File: src/rtl/skewed_input_buffer_pkg.sv
// Shared configuration for the skewed input buffer.
// Holds array geometry and the streaming FSM state type.
package Config;

  localparam int sys_rows           = 4;
  localparam int A_BITWIDTH         = 8;
  localparam int input_buffer_depth = 8;

  typedef enum logic [1:0] {
    IDLE   = 2'd0,
    STREAM = 2'd1,
    DRAIN  = 2'd2
  } state_e;

endpackage

File: src/rtl/skewed_input_buffer_lane_fifo.sv
// Single-clock per-lane FIFO; reads of an empty lane return zero.
// INBUF_REPLAY_EN adds a read-pointer mark/restore for tile replay.
module lane_fifo
  import Config::*;
#(
  parameter int DWIDTH = A_BITWIDTH,
  parameter int DEPTH  = input_buffer_depth
) (
  input  logic              clk,
  input  logic              rst,
  input  logic              wr_en,
  input  logic [DWIDTH-1:0] wr_data,
  input  logic              rd_en,
`ifdef INBUF_REPLAY_EN
  input  logic              mark,
  input  logic              restore,
`endif
  output logic [DWIDTH-1:0] rd_data,
  output logic              full,
  output logic              empty,
  output logic              overflow,
  output logic              underflow
);

  localparam int AW = $clog2(DEPTH);

  logic [DWIDTH-1:0] mem_q [DEPTH];
  logic [AW:0]       wptr_q, wptr_d;
  logic [AW:0]       rptr_q, rptr_d;
  logic [DWIDTH-1:0] rd_data_q, rd_data_d;
  logic              do_rd, do_wr, pop_ok;

  assign empty = (wptr_q == rptr_q);
  assign full  = (wptr_q[AW] != rptr_q[AW]) &&
                 (wptr_q[AW-1:0] == rptr_q[AW-1:0]);

  assign do_rd = rd_en & ~empty;

`ifdef INBUF_REPLAY_EN
  logic [AW:0] mark_q, mark_d;

  // A restoring read frees no slot, so it cannot absorb a full write.
  assign pop_ok = do_rd & ~restore;
`else
  assign pop_ok = do_rd;
`endif

  assign do_wr     = wr_en & (~full | pop_ok);
  assign overflow  = wr_en & ~do_wr;
  assign underflow = rd_en & empty;
  assign rd_data   = rd_data_q;

  always_comb begin
    wptr_d    = wptr_q + (AW+1)'(do_wr);
    rptr_d    = rptr_q + (AW+1)'(do_rd);
    rd_data_d = do_rd ? mem_q[rptr_q[AW-1:0]] : '0;
`ifdef INBUF_REPLAY_EN
    mark_d = mark ? rptr_q : mark_q;
    if (restore) rptr_d = mark_q;
`endif
  end

  always_ff @(posedge clk or posedge rst) begin
    if (rst) begin
      wptr_q    <= '0;
      rptr_q    <= '0;
      rd_data_q <= '0;
`ifdef INBUF_REPLAY_EN
      mark_q    <= '0;
`endif
    end else begin
      wptr_q    <= wptr_d;
      rptr_q    <= rptr_d;
      rd_data_q <= rd_data_d;
`ifdef INBUF_REPLAY_EN
      mark_q    <= mark_d;
`endif
    end
  end

  always_ff @(posedge clk) begin
    if (do_wr) mem_q[wptr_q[AW-1:0]] <= wr_data;
  end

endmodule

File: src/rtl/skewed_input_buffer.sv
// Per-lane input buffers streamed into a systolic array with row skew.
// Optional INBUF_REPLAY_EN adds a replay port to re-stream a tile.
module skewed_input_buffer
  import Config::*;
#(
  parameter int ROWS   = sys_rows,
  parameter int DWIDTH = A_BITWIDTH,
  parameter int DEPTH  = input_buffer_depth
) (
  input  logic                          clk,
  input  logic                          rst,
  input  logic [ROWS-1:0]               wr_en,
  input  logic [ROWS-1:0][DWIDTH-1:0]   wr_data,
  input  logic                          start,
  input  logic [$clog2(DEPTH+1)-1:0]    len,
`ifdef INBUF_REPLAY_EN
  input  logic                          replay,
`endif
  output logic                          busy,
  output logic                          done,
  output logic [ROWS-1:0]               o_valid,
  output logic [ROWS-1:0][DWIDTH-1:0]   o_data,
  output logic [ROWS-1:0]               full,
  output logic [ROWS-1:0]               empty,
  output logic                          err
);

  localparam int LW = $clog2(DEPTH+1);
  localparam int CW = $clog2(DEPTH+ROWS+1);

  state_e          state_q, state_d;
  logic [CW-1:0]   cnt_q, cnt_d;
  logic [LW-1:0]   len_q, len_d;
  logic [ROWS-2:0] skew_q, skew_d;
  logic [ROWS-1:0] o_valid_q, o_valid_d;
  logic            busy_q, busy_d;
  logic            done_q, done_d;
  logic            err_q, err_d;
  logic            accept, last0;
  logic [ROWS-1:0] rd_en, ovf, udf;

  assign accept = start & ~busy_q & (len != '0);
  assign last0  = (state_q == STREAM) &&
                  (cnt_q == CW'(len_q) - CW'(1));

  // Lane 0 reads during STREAM; each further lane trails by a cycle.
  assign rd_en  = {skew_q, state_q == STREAM};
  assign skew_d = rd_en[ROWS-2:0];

  always_comb begin
    state_d = state_q;
    cnt_d   = cnt_q;
    len_d   = len_q;
    unique case (state_q)
      IDLE: begin
        if (accept) begin
          state_d = STREAM;
          cnt_d   = '0;
          len_d   = len;
        end
      end
      STREAM: begin
        cnt_d = cnt_q + CW'(1);
        if (last0) begin
          state_d = DRAIN;
          cnt_d   = '0;
        end
      end
      DRAIN: begin
        cnt_d = cnt_q + CW'(1);
        if (cnt_q == CW'(ROWS-2)) begin
          state_d = IDLE;
          cnt_d   = '0;
        end
      end
      default: state_d = IDLE;
    endcase
  end

  always_comb begin
    done_d    = (state_q == DRAIN) && (cnt_q == CW'(ROWS-2));
    busy_d    = accept | (busy_q & ~done_q);
    err_d     = err_q | (|ovf) | (|udf);
    o_valid_d = rd_en;
  end

`ifdef INBUF_REPLAY_EN
  logic            replay_q, replay_d;
  logic [ROWS-2:0] last_q, last_d;
  logic [ROWS-1:0] lastv, restore;

  assign lastv    = {last_q, last0};
  assign last_d   = lastv[ROWS-2:0];
  assign restore  = replay_q ? lastv : '0;
  assign replay_d = accept ? replay : replay_q;

  always_ff @(posedge clk or posedge rst) begin
    if (rst) begin
      replay_q <= 1'b0;
      last_q   <= '0;
    end else begin
      replay_q <= replay_d;
      last_q   <= last_d;
    end
  end
`endif

  always_ff @(posedge clk or posedge rst) begin
    if (rst) begin
      state_q   <= IDLE;
      cnt_q     <= '0;
      len_q     <= '0;
      skew_q    <= '0;
      o_valid_q <= '0;
      busy_q    <= 1'b0;
      done_q    <= 1'b0;
      err_q     <= 1'b0;
    end else begin
      state_q   <= state_d;
      cnt_q     <= cnt_d;
      len_q     <= len_d;
      skew_q    <= skew_d;
      o_valid_q <= o_valid_d;
      busy_q    <= busy_d;
      done_q    <= done_d;
      err_q     <= err_d;
    end
  end

  for (genvar i = 0; i < ROWS; i++) begin : g_lane
    lane_fifo #(
      .DWIDTH(DWIDTH),
      .DEPTH (DEPTH)
    ) u_fifo (
      .clk      (clk),
      .rst      (rst),
      .wr_en    (wr_en[i]),
      .wr_data  (wr_data[i]),
      .rd_en    (rd_en[i]),
`ifdef INBUF_REPLAY_EN
      .mark     (accept),
      .restore  (restore[i]),
`endif
      .rd_data  (o_data[i]),
      .full     (full[i]),
      .empty    (empty[i]),
      .overflow (ovf[i]),
      .underflow(udf[i])
    );
  end

  assign busy    = busy_q;
  assign done    = done_q;
  assign o_valid = o_valid_q;
  assign err     = err_q;

endmodule

File: config.mk
export PLATFORM = ihp-sg13g2
export DESIGN_NAME = skewed_input_buffer
export DESIGN_NICKNAME = d
export VERILOG_FILES = /design/src/rtl/skewed_input_buffer_pkg.sv /design/src/rtl/skewed_input_buffer_lane_fifo.sv /design/src/rtl/skewed_input_buffer.sv
export SDC_FILE = /design/constraint.sdc
export NUM_CORES = 1
export LEC_CHECK = 0
export BUFFER_PORTS_ARGS = -buffer_cell sg13g2_buf_2
export CORE_UTILIZATION = 54
export DETAILED_ROUTE_END_ITERATION = 16
export HOLD_SLACK_MARGIN = 0.15
export PLACE_DENSITY = 0.78
export REMOVE_ABC_BUFFERS = 1
export SLEW_MARGIN = 15
export SYNTH_ARGS = -nofsm -noshare
export SYNTH_HDL_FRONTEND = slang
export SYNTH_SLANG_ARGS = --single-unit
File: constraint.sdc
create_clock -name clk -period 1.75 [get_ports clk]
set_input_delay 0.0875 -clock clk [delete_from_list [all_inputs] [get_ports clk]]
set_output_delay 0.0875 -clock clk [all_outputs]
set_load 0.01 [all_outputs]
==> metrics.txt, run 1 <==
Setup crit end=g_lane[2].u_fifo.mem_q[0][4]; placed cell area=0.0301 mm^2; fin area=0.0333 mm^2; fill count=2161; dpl ws=0.0695 ns; min-delay worst type=in2async; Max VDD drop=6.47 mV; Metal4 wire length=482 um; cell count after synthesis=1112; largest family of logic cells by synthesized area=multiplexers; Compound-Gate Fraction of Synth Area=1.86%; CP Capture Type=flip-flop; DPL Wire Length=31500 um; pwr dens=958 mW/mm^2; CTS Buffer Depth=3; Worst setup SP type=flip-flop; final setup vio count=0; ant diodes=0; Max-Cap Viols=0; Die X=263 um; Most used DFF post-synth=dfrbpq_1; max-fanout violation count=0; Iteration-0 DRC Markers=379; Worst R2R Start=g_lane[2].u_fifo.wptr_q[1]; largest net degree at the start of global routing=9; Avg WL per Cell=29.5 um; minimum clock period=1.68 ns; Site Rows=59; reg-to-reg slack, setup=0.07 ns; Vias per Instance=5.97; gp weighted congestion=0.493; highest routed layer=Metal4; area delta synth->final=18.7%; ratio of cells with drive above 1 in the final layout=11.1%; post-synthesis mux area share=25.6%; sequential fraction of the synthesis area=58.9%; drt pass-1 iters=4; vias in the first global route=9792; post-route clock period utilization=95.7%; critical path type=reg2reg; Post-CTS Resized=0; H-tree Lvls=3; arrival time worst endpoint=1.87 ns; CP startpoint=g_lane[2].u_fifo.wptr_q[1]; Syn Area/Cell=25.2 um^2; cts bufs inserted=52; Cell Area, Synth=0.0280 mm^2; first-pass GRT wire length=69200 um; Yosys cell types=33; final setup margin=0.0749 ns; Req. time, crit path=1.95 ns; routed wire length=44600 um; clk_skew=0.0115 ns; Final Hold Fails=0; Nets=1549; WL Metal3=19200 um; CTS tree=done; max_slew headroom=71.7%; pins over their slew limit=0; GRT Util Overall=8.47%; # DRC=0; R2R depth=6; Core Region=0.0507 mm^2; RSZ-0062 raised after global routing=false; CTS Root Cell=buf_8; Critical R2R Capture=g_lane[2].u_fifo.mem_q[0][4]; Port-buffer cells=89; chip height=263 um; Initial Util=55.3%; worst-path maximum fanout=8; post-synthesis xor/xnor area fraction=2.79%; die area=0.0691 mm^2; Worst Tran Pin Value=0.711 ns; warnings from Yosys=1; num tapcells=0; vias after detailed routing=9022; io pins=90; Worst-Skew Late Latency=0.32 ns; Reg clk slew, reported paths=0.03 ns; Overflow after GRT=0; antenna violations before repair=0; TritonCTS Sinks=337; leakage=1370 nW; status=complete, no violations; Metal2 WL=25000 um; Post-DRT Antenna Nets=0; FF+latch count, synth=337; Fmax achieved=597 MHz; Simple-Gate Fraction of Synth Area=6.42%
-- cell families after synthesis --
family                    count (synthesis)
DFF                                     337
buffers and inverters                   137
and+or+nand+nor                         203
other                                     1
muxes                                   326
xor gates and xnor gates                 54
AOI/OAI and AO/OA                        54
-- placed cells by master, fill, tap and decap left out, types with 5 or more instances in the layout --
master and count:
nand3_1 18, nor3_1 8, nand2_1 35, o21ai_1 7, mux4_1 64, xnor2_1 35, a21oi_1 38, nand4_1 13
and2_1 15, dlygate4sd3_1 41, buf_16 49, buf_1 63, nor4_1 5, buf_8 11, mux2_1 262, xor2_1 19
inv_1 16, nor2_1 48, dfrbpq_1 337, tiehi 256, nor2b_1 37, buf_2 96, nand2b_1 6, and3_1 5
-- where the power goes --
group	switching [mW]	total (mW)	internal (mW)
combinational	3.31	8.36	5.05
sequential	1.38	16.9	15.5
clock	2.24	6.67	4.42
-- state kept, by name (all words and copies together), names as in the netlist --
| name | count |
|---|---|
| err | 1 |
| g_lane.u_fifo.mem_q | 256 |
| g_lane.u_fifo.rptr_q | 16 |
| len_q | 4 |
| done | 1 |
| o_valid | 4 |
| busy | 1 |
| g_lane.u_fifo.rd_data | 32 |
| state_q | 2 |
| cnt_q | 4 |
| g_lane.u_fifo.wptr_q | 16 |
-- cell type report --
cell class | count | area, um^2 | share of cell area, %
repair buffers | 206 | 2100 | 6.32
multi-input cells | 637 | 10300 | 30.9
inverters | 16 | 88.9 | 0.267
flip-flops and latches | 337 | 16500 | 49.6
clock inverters | 1 | 5.44 | 0.0163
clock buffers | 58 | 2430 | 7.31
tie cells | 256 | 1860 | 5.58
-- critical path: stages, from the launching register on --
cell and delay (ns):
dfrbpq_1 0.22, xnor2_1 0.13, and4_1 0.13, nand2b_1 0.11, buf_1 0.14, nand3_1 0.57, mux2_1 0.26
-- synth_stat cells (7+ instances only) --
cell type  number  area (um^2)
mux2_1        262         4750
buf_2          35          318
buf_4          21          305
nor2_1         48          348
and2_1         15          136
o21ai_1         7         63.5
xor2_1         19          276
nand3_1        18          163
nand4_1        13          142
dfrbpq_1      337        16500
nor2b_1        37          336
xnor2_1        35          508
inv_1          15         81.6
nand2_1        35          254
nor3_1          8         72.6
a21oi_1        38          345
mux4_1         64         2440
buf_1          62          450
-- worst min-delay path by stage --
stage	startpoint	endpoint	slack [ns]	depth (start not counted)
2_1_floorplan	wr_en[2]	g_lane[2].u_fifo.wptr_q[0]	0.20	2
3_3_place_gp	g_lane[1].u_fifo.rptr_q[3]	g_lane[1].u_fifo.rptr_q[3]	0.28	1
3_5_place_dp	g_lane[1].u_fifo.rptr_q[3]	g_lane[1].u_fifo.rptr_q[3]	0.28	1
4_1_cts	rst	g_lane[2].u_fifo.rptr_q[0]	0.20	2
5_1_grt	rst	g_lane[2].u_fifo.wptr_q[2]	0.23	2
6_report	rst	g_lane[2].u_fifo.rptr_q[0]	0.20	2
-- stage by stage --
step	total power [mW]	setup TNS [ns]	hold slack (ns)	utilization, %	cells
4_1_cts	32.0	0	0.203	65.5	1506
3_5_place_dp	25.3	0	0.278	59.4	1406
3_3_place_gp	25.0	0	0.276	59.4	1406
5_1_grt	33.3	0	0.229	65.6	1511
6_report	31.9	0	0.201	65.6	1511
2_1_floorplan	23.0	-13.20	0.202	-	1246
-- metal layers --
metal	up-vias	track usage [%]
Metal5	-	0
Metal4	0	0
Metal3	91	13.4
Metal2	4152	21.2
Metal1	4779	-
-- repair_timing --
action / 4_1_cts / 5_1_grt
endpoints found under the hold margin: 275 / 0
hold buffers: 41 / 0
setup endpoints to repair: 0 / 28
setup buffers: 0 / 5
No activity file was read; power rests on OpenSTA's default activity.
==> run 2: changes to the inputs <==
==> constraint.sdc (replaced) <==
create_clock -name clk -period 1.75 [get_ports clk]
set_input_delay 0.2625 -clock clk [delete_from_list [all_inputs] [get_ports clk]]
set_output_delay 0.2625 -clock clk [all_outputs]
set_load 0.01 [all_outputs]
==> run 2 against run 1 <==
Die area stayed put. Hold slack worse by 0.039 ns. Flip-flop and latch count stayed put. Setup slack better by 0.013 ns. Via count is 2.8% lower. Power is 0.16% lower. Fmax is 0.80% higher.
==> metrics.txt, run 2 (synthesis gave the netlist of run 1 again) <==
CTS Buffer Depth=3 (unchanged); Cells after DPL=1408 (+0.14%); leakage=1380 nW (+0.58%); min-delay worst type=in2reg; GRT Util Overall=8.52% (+0.057 points); vias in the first global route=9709 (-0.85%); Core Region=0.0507 mm^2 (unchanged); pwr dens=974 mW/mm^2 (+1.6%); most frequent cells in the layout=337 x dfrbpq_1, 262 x mux2_1, 256 x tiehi; dpl ws=0.0311 ns (-0.0384 ns); final setup margin=0.0881 ns (+0.0133 ns); max_slew headroom=69.3% (-2.4 points); Final Hold Fails=0 (unchanged); clk_skew=0.00828 ns (-0.00323 ns); DPL Wire Length=32000 um (+1.6%); RSZ-0062 raised after global routing=false; antenna violations before repair=0 (unchanged); fill count=2264 (+4.8%); Worst setup SP type=flip-flop; max reg flops=256 (unchanged); Worst Tran Pin Value=0.770 ns (+0.0596 ns); CTS tree=done; Nets=1515 (-2.2%); final setup vio count=0 (unchanged); Avg WL per Cell=30.1 um (+2.1%); CTS Root Cell=buf_8; Overflow after GRT=0 (unchanged); Die X=263 um (unchanged); worst path cell trace=xnor2_1 > and4_1 > nand2b_1 > buf_1 > nand3_1 > mux2_1; num tapcells=0 (unchanged); H-tree Lvls=3 (unchanged); CP Capture Type=flip-flop; Max-Cap Viols=0 (unchanged); minimum clock period=1.66 ns (-0.0133 ns); die area=0.0691 mm^2 (unchanged); cts bufs inserted=52 (unchanged); max-fanout violation count=0 (unchanged); Fmax achieved=602 MHz (+0.80%); Iteration-0 DRC Markers=386 (+1.8%); Worst-Skew Late Latency=0.33 ns (about the same); ratio of cells with drive above 1 in the final layout=11.3% (+0.19 points); Min Hold Slack=0.162 ns (-0.0387 ns); drt pass-1 iters=4 (unchanged); Initial Util=55.3% (unchanged); largest net degree at the start of global routing=9 (unchanged); TritonCTS Sinks=337 (unchanged); io pins=90 (unchanged); area delta synth->final=16.7%; CP max stage delay=0.56 ns (about the same); post-route clock period utilization=95.0% (-0.76 points); Post-Layout Cell Count=1477 (-2.3%); pins over their slew limit=0 (unchanged); Post-DRT Antenna Nets=0 (unchanged); status=complete, no violations; Site Rows=59 (unchanged); ant diodes=0 (unchanged); Port-buffer cells=89 (unchanged); arrival time worst endpoint=1.86 ns (about the same); Req. time, crit path=1.95 ns (about the same); Storage cell area=0.0165 mm^2 (unchanged); vias after detailed routing=8769 (-2.8%); routed wire length=44500 um (-0.21%); Reg clk slew, reported paths=0.03 ns (about the same); critical path type=reg2reg; slowest CP cell=nand3_1; chip height=263 um (unchanged); gp weighted congestion=0.496 (+0.63%); # DRC=0 (unchanged); Final Total Pwr=31.9 mW (-0.16%); commonest non-fill, non-tap cell in the layout=dfrbpq_1; Vias per Instance=5.94 (-0.57%); Max VDD drop=9.44 mV (+46%); worst-path maximum fanout=8 (unchanged); Multi-input gate area=0.0103 mm^2 (unchanged); first-pass GRT wire length=69400 um (+0.30%)
[run 2: path summary, 6_finish.rpt]
path	from	endpoint	slack, ns	cells after the start
max in group asynchronous	rst	g_lane[3].u_fifo.rd_data[6]	0.88	4
min in group asynchronous	rst	g_lane[0].u_fifo.wptr_q[0]	0.41	2
worst max-delay path	g_lane[2].u_fifo.wptr_q[1]	g_lane[2].u_fifo.mem_q[0][6]	0.09	6
worst min register to register	g_lane[1].u_fifo.wptr_q[3]	g_lane[1].u_fifo.wptr_q[3]	0.29	1
worst min-delay path	wr_en[3]	g_lane[3].u_fifo.wptr_q[0]	0.16	3
worst max register to register	g_lane[2].u_fifo.wptr_q[1]	g_lane[2].u_fifo.mem_q[0][6]	0.09	6
[run 2: routing by layer]
metal	track usage [%]	wire (um)	vias to the layer above
Metal5	0	3	-
Metal4	0.106	474	2
Metal3	13.5	19300	79
Metal2	21.3	24700	3987
Metal1	-	-	4701
[run 2: power by group]
group,total [mW],internal (mW),switching [mW]
clock,6.67,4.42,2.25
combinational,8.28,5.00,3.28
sequential,16.9,15.5,1.40
[run 2: worst max-delay path, delay by kind of cell, from the launching register on]
family	cells	cell delay, ns
multiplexers	1	0.26
flip-flops	1	0.22
buffers and inverters	1	0.13
AND/OR/NAND/NOR	3	0.79
XOR/XNOR	1	0.13
[run 2: per-stage QoR]
stage	setup TNS [ns]	instance area [um^2]	utilization, %
after floorplan	-23.33	28800	-
after global placement	0	30100	59.4
after detailed placement	0	30100	59.4
after CTS	0	32700	64.4
after global routing	0	32700	64.5
final	0	32700	64.5
[run 2: final cells by class]
| class | instances | area share, % |
|---|---|---|
| clock inverter | 1 | 0.0166 |
| sequential | 337 | 50.5 |
| tie | 256 | 5.68 |
| inverter | 16 | 0.272 |
| multi-input combinational | 637 | 31.5 |
| timing repair buffer | 172 | 4.66 |
| clock buffer | 58 | 7.44 |
[run 2: timing repair]
action                                  in CTS  in global routing
setup buffers                                0                  3
endpoints found under the hold margin        6                  1
endpoints found under the setup margin       0                 18
resized for setup                            0                  1
hold buffers                                 6                  1
==> run 3: changes to the inputs <==
- SLEW_MARGIN: 15 -> 25
- SYNTH_HIERARCHICAL: unset -> 1
==> run 3 against run 2 <==
Flip-flop and latch count is the same. Count of clock-buffer cells in the layout is the same. Non-clock buffer count grew 36. Synthesized cell count is the same. Hold slack gained 0.027 ns. Cell count grew 4.8%. Register-to-register slack gained 0.16 ns. Wire length shrank 2.1%. Global-route usage shrank 0.19 points. Combinational power shrank 0.6%. Power grew 0.27%. Critical path depth is the same. Critical path type is now reg2out.
==> metrics.txt, run 3 <==
share of the synthesized area in the top cell type=58.8% (about the same); # DRC=0 (unchanged); H-tree Lvls=3 (unchanged); num tapcells=0 (unchanged); Final Hold Fails=0 (unchanged); Yosys cell types=29 (-12%); worst-path maximum fanout=7 (-1); Critical Path Most Common Cell=buf_1; leakage=1360 nW (-1.5%); min-delay worst type=in2reg; drt pass-1 iters=4 (unchanged); Port-buffer cells=89 (unchanged); critical path type=reg2out; sequential fraction of the synthesis area=58.8% (about the same); Max VDD drop=16.3 mV (+72%); Cell Area, Synth=0.0281 mm^2 (about the same); status=complete, no violations; Worst setup SP type=flip-flop; max-fanout violation count=0 (unchanged); most frequent cells in the layout=333 x dfrbpq_1, 260 x mux2_1, 256 x tiehi; Reg clk slew, reported paths=0.03 ns (about the same); clk_skew=0.00610 ns (-0.00218 ns); io pins=90 (unchanged); CP max stage delay=0.26 ns (-0.30 ns); cell count after synthesis=1112 (unchanged); pins over their slew limit=0 (unchanged); Syn Area/Cell=25.2 um^2 (about the same); Die X=263 um (about the same); post-route clock period utilization=91.7% (-3.3 points); GRT Util Overall=8.33% (-0.19 points); Overflow after GRT=0 (unchanged); Synth area leaders=dfrbpq_1 59%, mux2_1 17%, mux4_1 8.7%; Hold Path Origin=wr_en[0]; final setup vio count=0 (unchanged); largest net degree at the start of global routing=9 (unchanged); commonest non-fill, non-tap cell in the layout=dfrbpq_1; area delta synth->final=18.3%; Most used DFF post-synth=dfrbpq_1; Avg WL per Cell=28.1 um (-6.6%); TritonCTS Sinks=337 (unchanged); pwr dens=962 mW/mm^2 (-1.2%); CTS Root Cell=buf_8; Nets=1586 (+4.7%); FF+latch count, synth=337 (unchanged); Iteration-0 DRC Markers=433 (+12%); routed wire length=43600 um (-2.1%); chip height=263 um (about the same); slowest CP cell=dfrbpq_1; minimum clock period=1.60 ns (-0.0577 ns); Max-Cap Viols=0 (unchanged); Critical R2R Capture=g_lane[0].u_fifo/mem_q[2][7]; hold path depth=3 (unchanged); Worst Tran Pin Value=0.452 ns (-0.318 ns); largest area contributor in the netlist=dfrbpq_1; Min Hold Slack=0.189 ns (+0.0269 ns); R2R depth=7 (+1); DPL Wire Length=31500 um (-1.6%); die area=0.0692 mm^2 (about the same); vias after detailed routing=9148 (+4.3%); warnings from Yosys=7 (+6); Post-synth top cells=337 x dfrbpq_1, 260 x mux2_1, 72 x nor2_1, 64 x mux4_1, 47 x o21ai_1; worst path cell trace=xnor2_1 > nand4_1 > buf_1 > buf_1 > inv_1 > buf_2; cts bufs inserted=52 (unchanged); first-pass GRT wire length=68900 um (-0.81%); reg-to-reg slack, setup=0.25 ns (+0.16 ns); CTS tree=done; most numerous cell in the Yosys netlist=dfrbpq_1; CP Capture Type=output port; gp weighted congestion=0.479 (-3.6%); max reg flops=256 (unchanged); ratio of cells with drive above 1 in the final layout=11.0% (-0.32 points); Fmax achieved=623 MHz (+3.6%); Vias per Instance=5.91 (-0.46%); Worst-Skew Late Latency=0.32 ns (about the same); Initial Util=55.3% (about the same); ant diodes=0 (unchanged); Worst R2R Start=g_lane[0].u_fifo/rptr_q[0]; vias in the first global route=9999 (+3.0%); Post-DRT Antenna Nets=0 (unchanged); Core Region=0.0507 mm^2 (unchanged); max_slew headroom=82.0% (+13 points); hold endpoint=g_lane[0].u_fifo/wptr_q[0]; final setup TNS=0 ns (unchanged); Req. time, crit path=1.49 ns (-0.46 ns); CTS Buffer Depth=3 (unchanged); Site Rows=59 (unchanged); antenna violations before repair=0 (unchanged); arrival time worst endpoint=1.34 ns (-0.52 ns); fill count=2220 (-1.9%)
-- run 3: cell types whose count changed after synthesis, sizes merged, moves of 5 or more --
cell	previous run	this run
nand3b	2	10
and2	15	4
nand3	18	7
nor3	8	15
o21ai	7	47
inv	16	21
a21oi	41	34
buf	121	83
xor2	19	14
nand2	37	18
nor2	48	72
nand2b	6	22
-- run 3: kinds of logic after synthesis --
family	after synthesis	synth area share [%]
xor gates and xnor gates	52	2.69
and+or+nand+nor	210	6.57
DFF	337	58.8
buffers and inverters	104	3.68
muxes	324	25.5
AOI/OAI and AO/OA	81	2.64
other	4	0.103
-- run 3: worst max path at each step --
stage / startpoint / end / slack [ns] / depth (start not counted)
final: g_lane[3].u_fifo/wptr_q[1] / full[3] / 0.15 / 6
after global placement: g_lane[1].u_fifo/rptr_q[1] / g_lane[1].u_fifo/mem_q[5][3] / 0.27 / 7
after detailed placement: g_lane[1].u_fifo/rptr_q[1] / g_lane[1].u_fifo/mem_q[5][4] / 0.23 / 7
after global routing: g_lane[2].u_fifo/rptr_q[2] / full[2] / -0.01 / 6
after CTS: g_lane[2].u_fifo/rptr_q[2] / full[2] / 0.07 / 6
after floorplan: g_lane[1].u_fifo/rptr_q[0] / g_lane[1].u_fifo/mem_q[7][0] / -0.45 / 4
-- run 3: per-stage QoR --
stage               std cells  area, um^2  utilization (%)  worst slack (ns)  total power, mW
finish                   1548       33200             65.4             0.146             31.9
global route             1548       33200             65.4           -0.0138             33.4
CTS                      1545       33200             65.4            0.0728             32.1
detailed placement       1478       30600             60.3             0.228             25.4
global placement         1478       30600             60.3             0.267             25.1
floorplan                1281       29000                -            -0.445             23.1
-- run 3: where the power goes --
part / switching [mW] / internal [mW] / total (mW)
Combinational: 3.21 / 5.01 / 8.23
Sequential: 1.50 / 15.6 / 17.1
Clock: 2.22 / 4.42 / 6.65
Total: 6.94 / 25.0 / 31.9
-- run 3: cell type report --
type                       count  area, um^2  share of cell area [%]
clock inverter                 1        5.44                  0.0164
clock buffer                  58        2430                    7.33
inverter                      21         114                   0.344
sequential                   337       16500                    49.7
tie                          256        1860                    5.60
timing repair buffer         208        1780                    5.36
multi-input combinational    667       10500                    31.6
-- run 3: timing repair --
action,CTS,global route
resized for setup,0,4
endpoints found under the hold margin,8,0
setup endpoints to repair,0,4
hold buffers,8,0
setup buffers,0,3
-- run 3: metal layers --
layer / track usage (%) / wire (um)
Metal2: 20.4 / 23600
Metal3: 13.5 / 19400
Metal4: 0.0311 / 611
Metal5: 0 / 0
-- run 3: critical path: cells and delay by family (launching register included) --
family | cells | cell delay, ns
buf+inv | 4 | 0.47
flops | 1 | 0.26
simple gates | 1 | 0.16
xor+xnor | 1 | 0.14
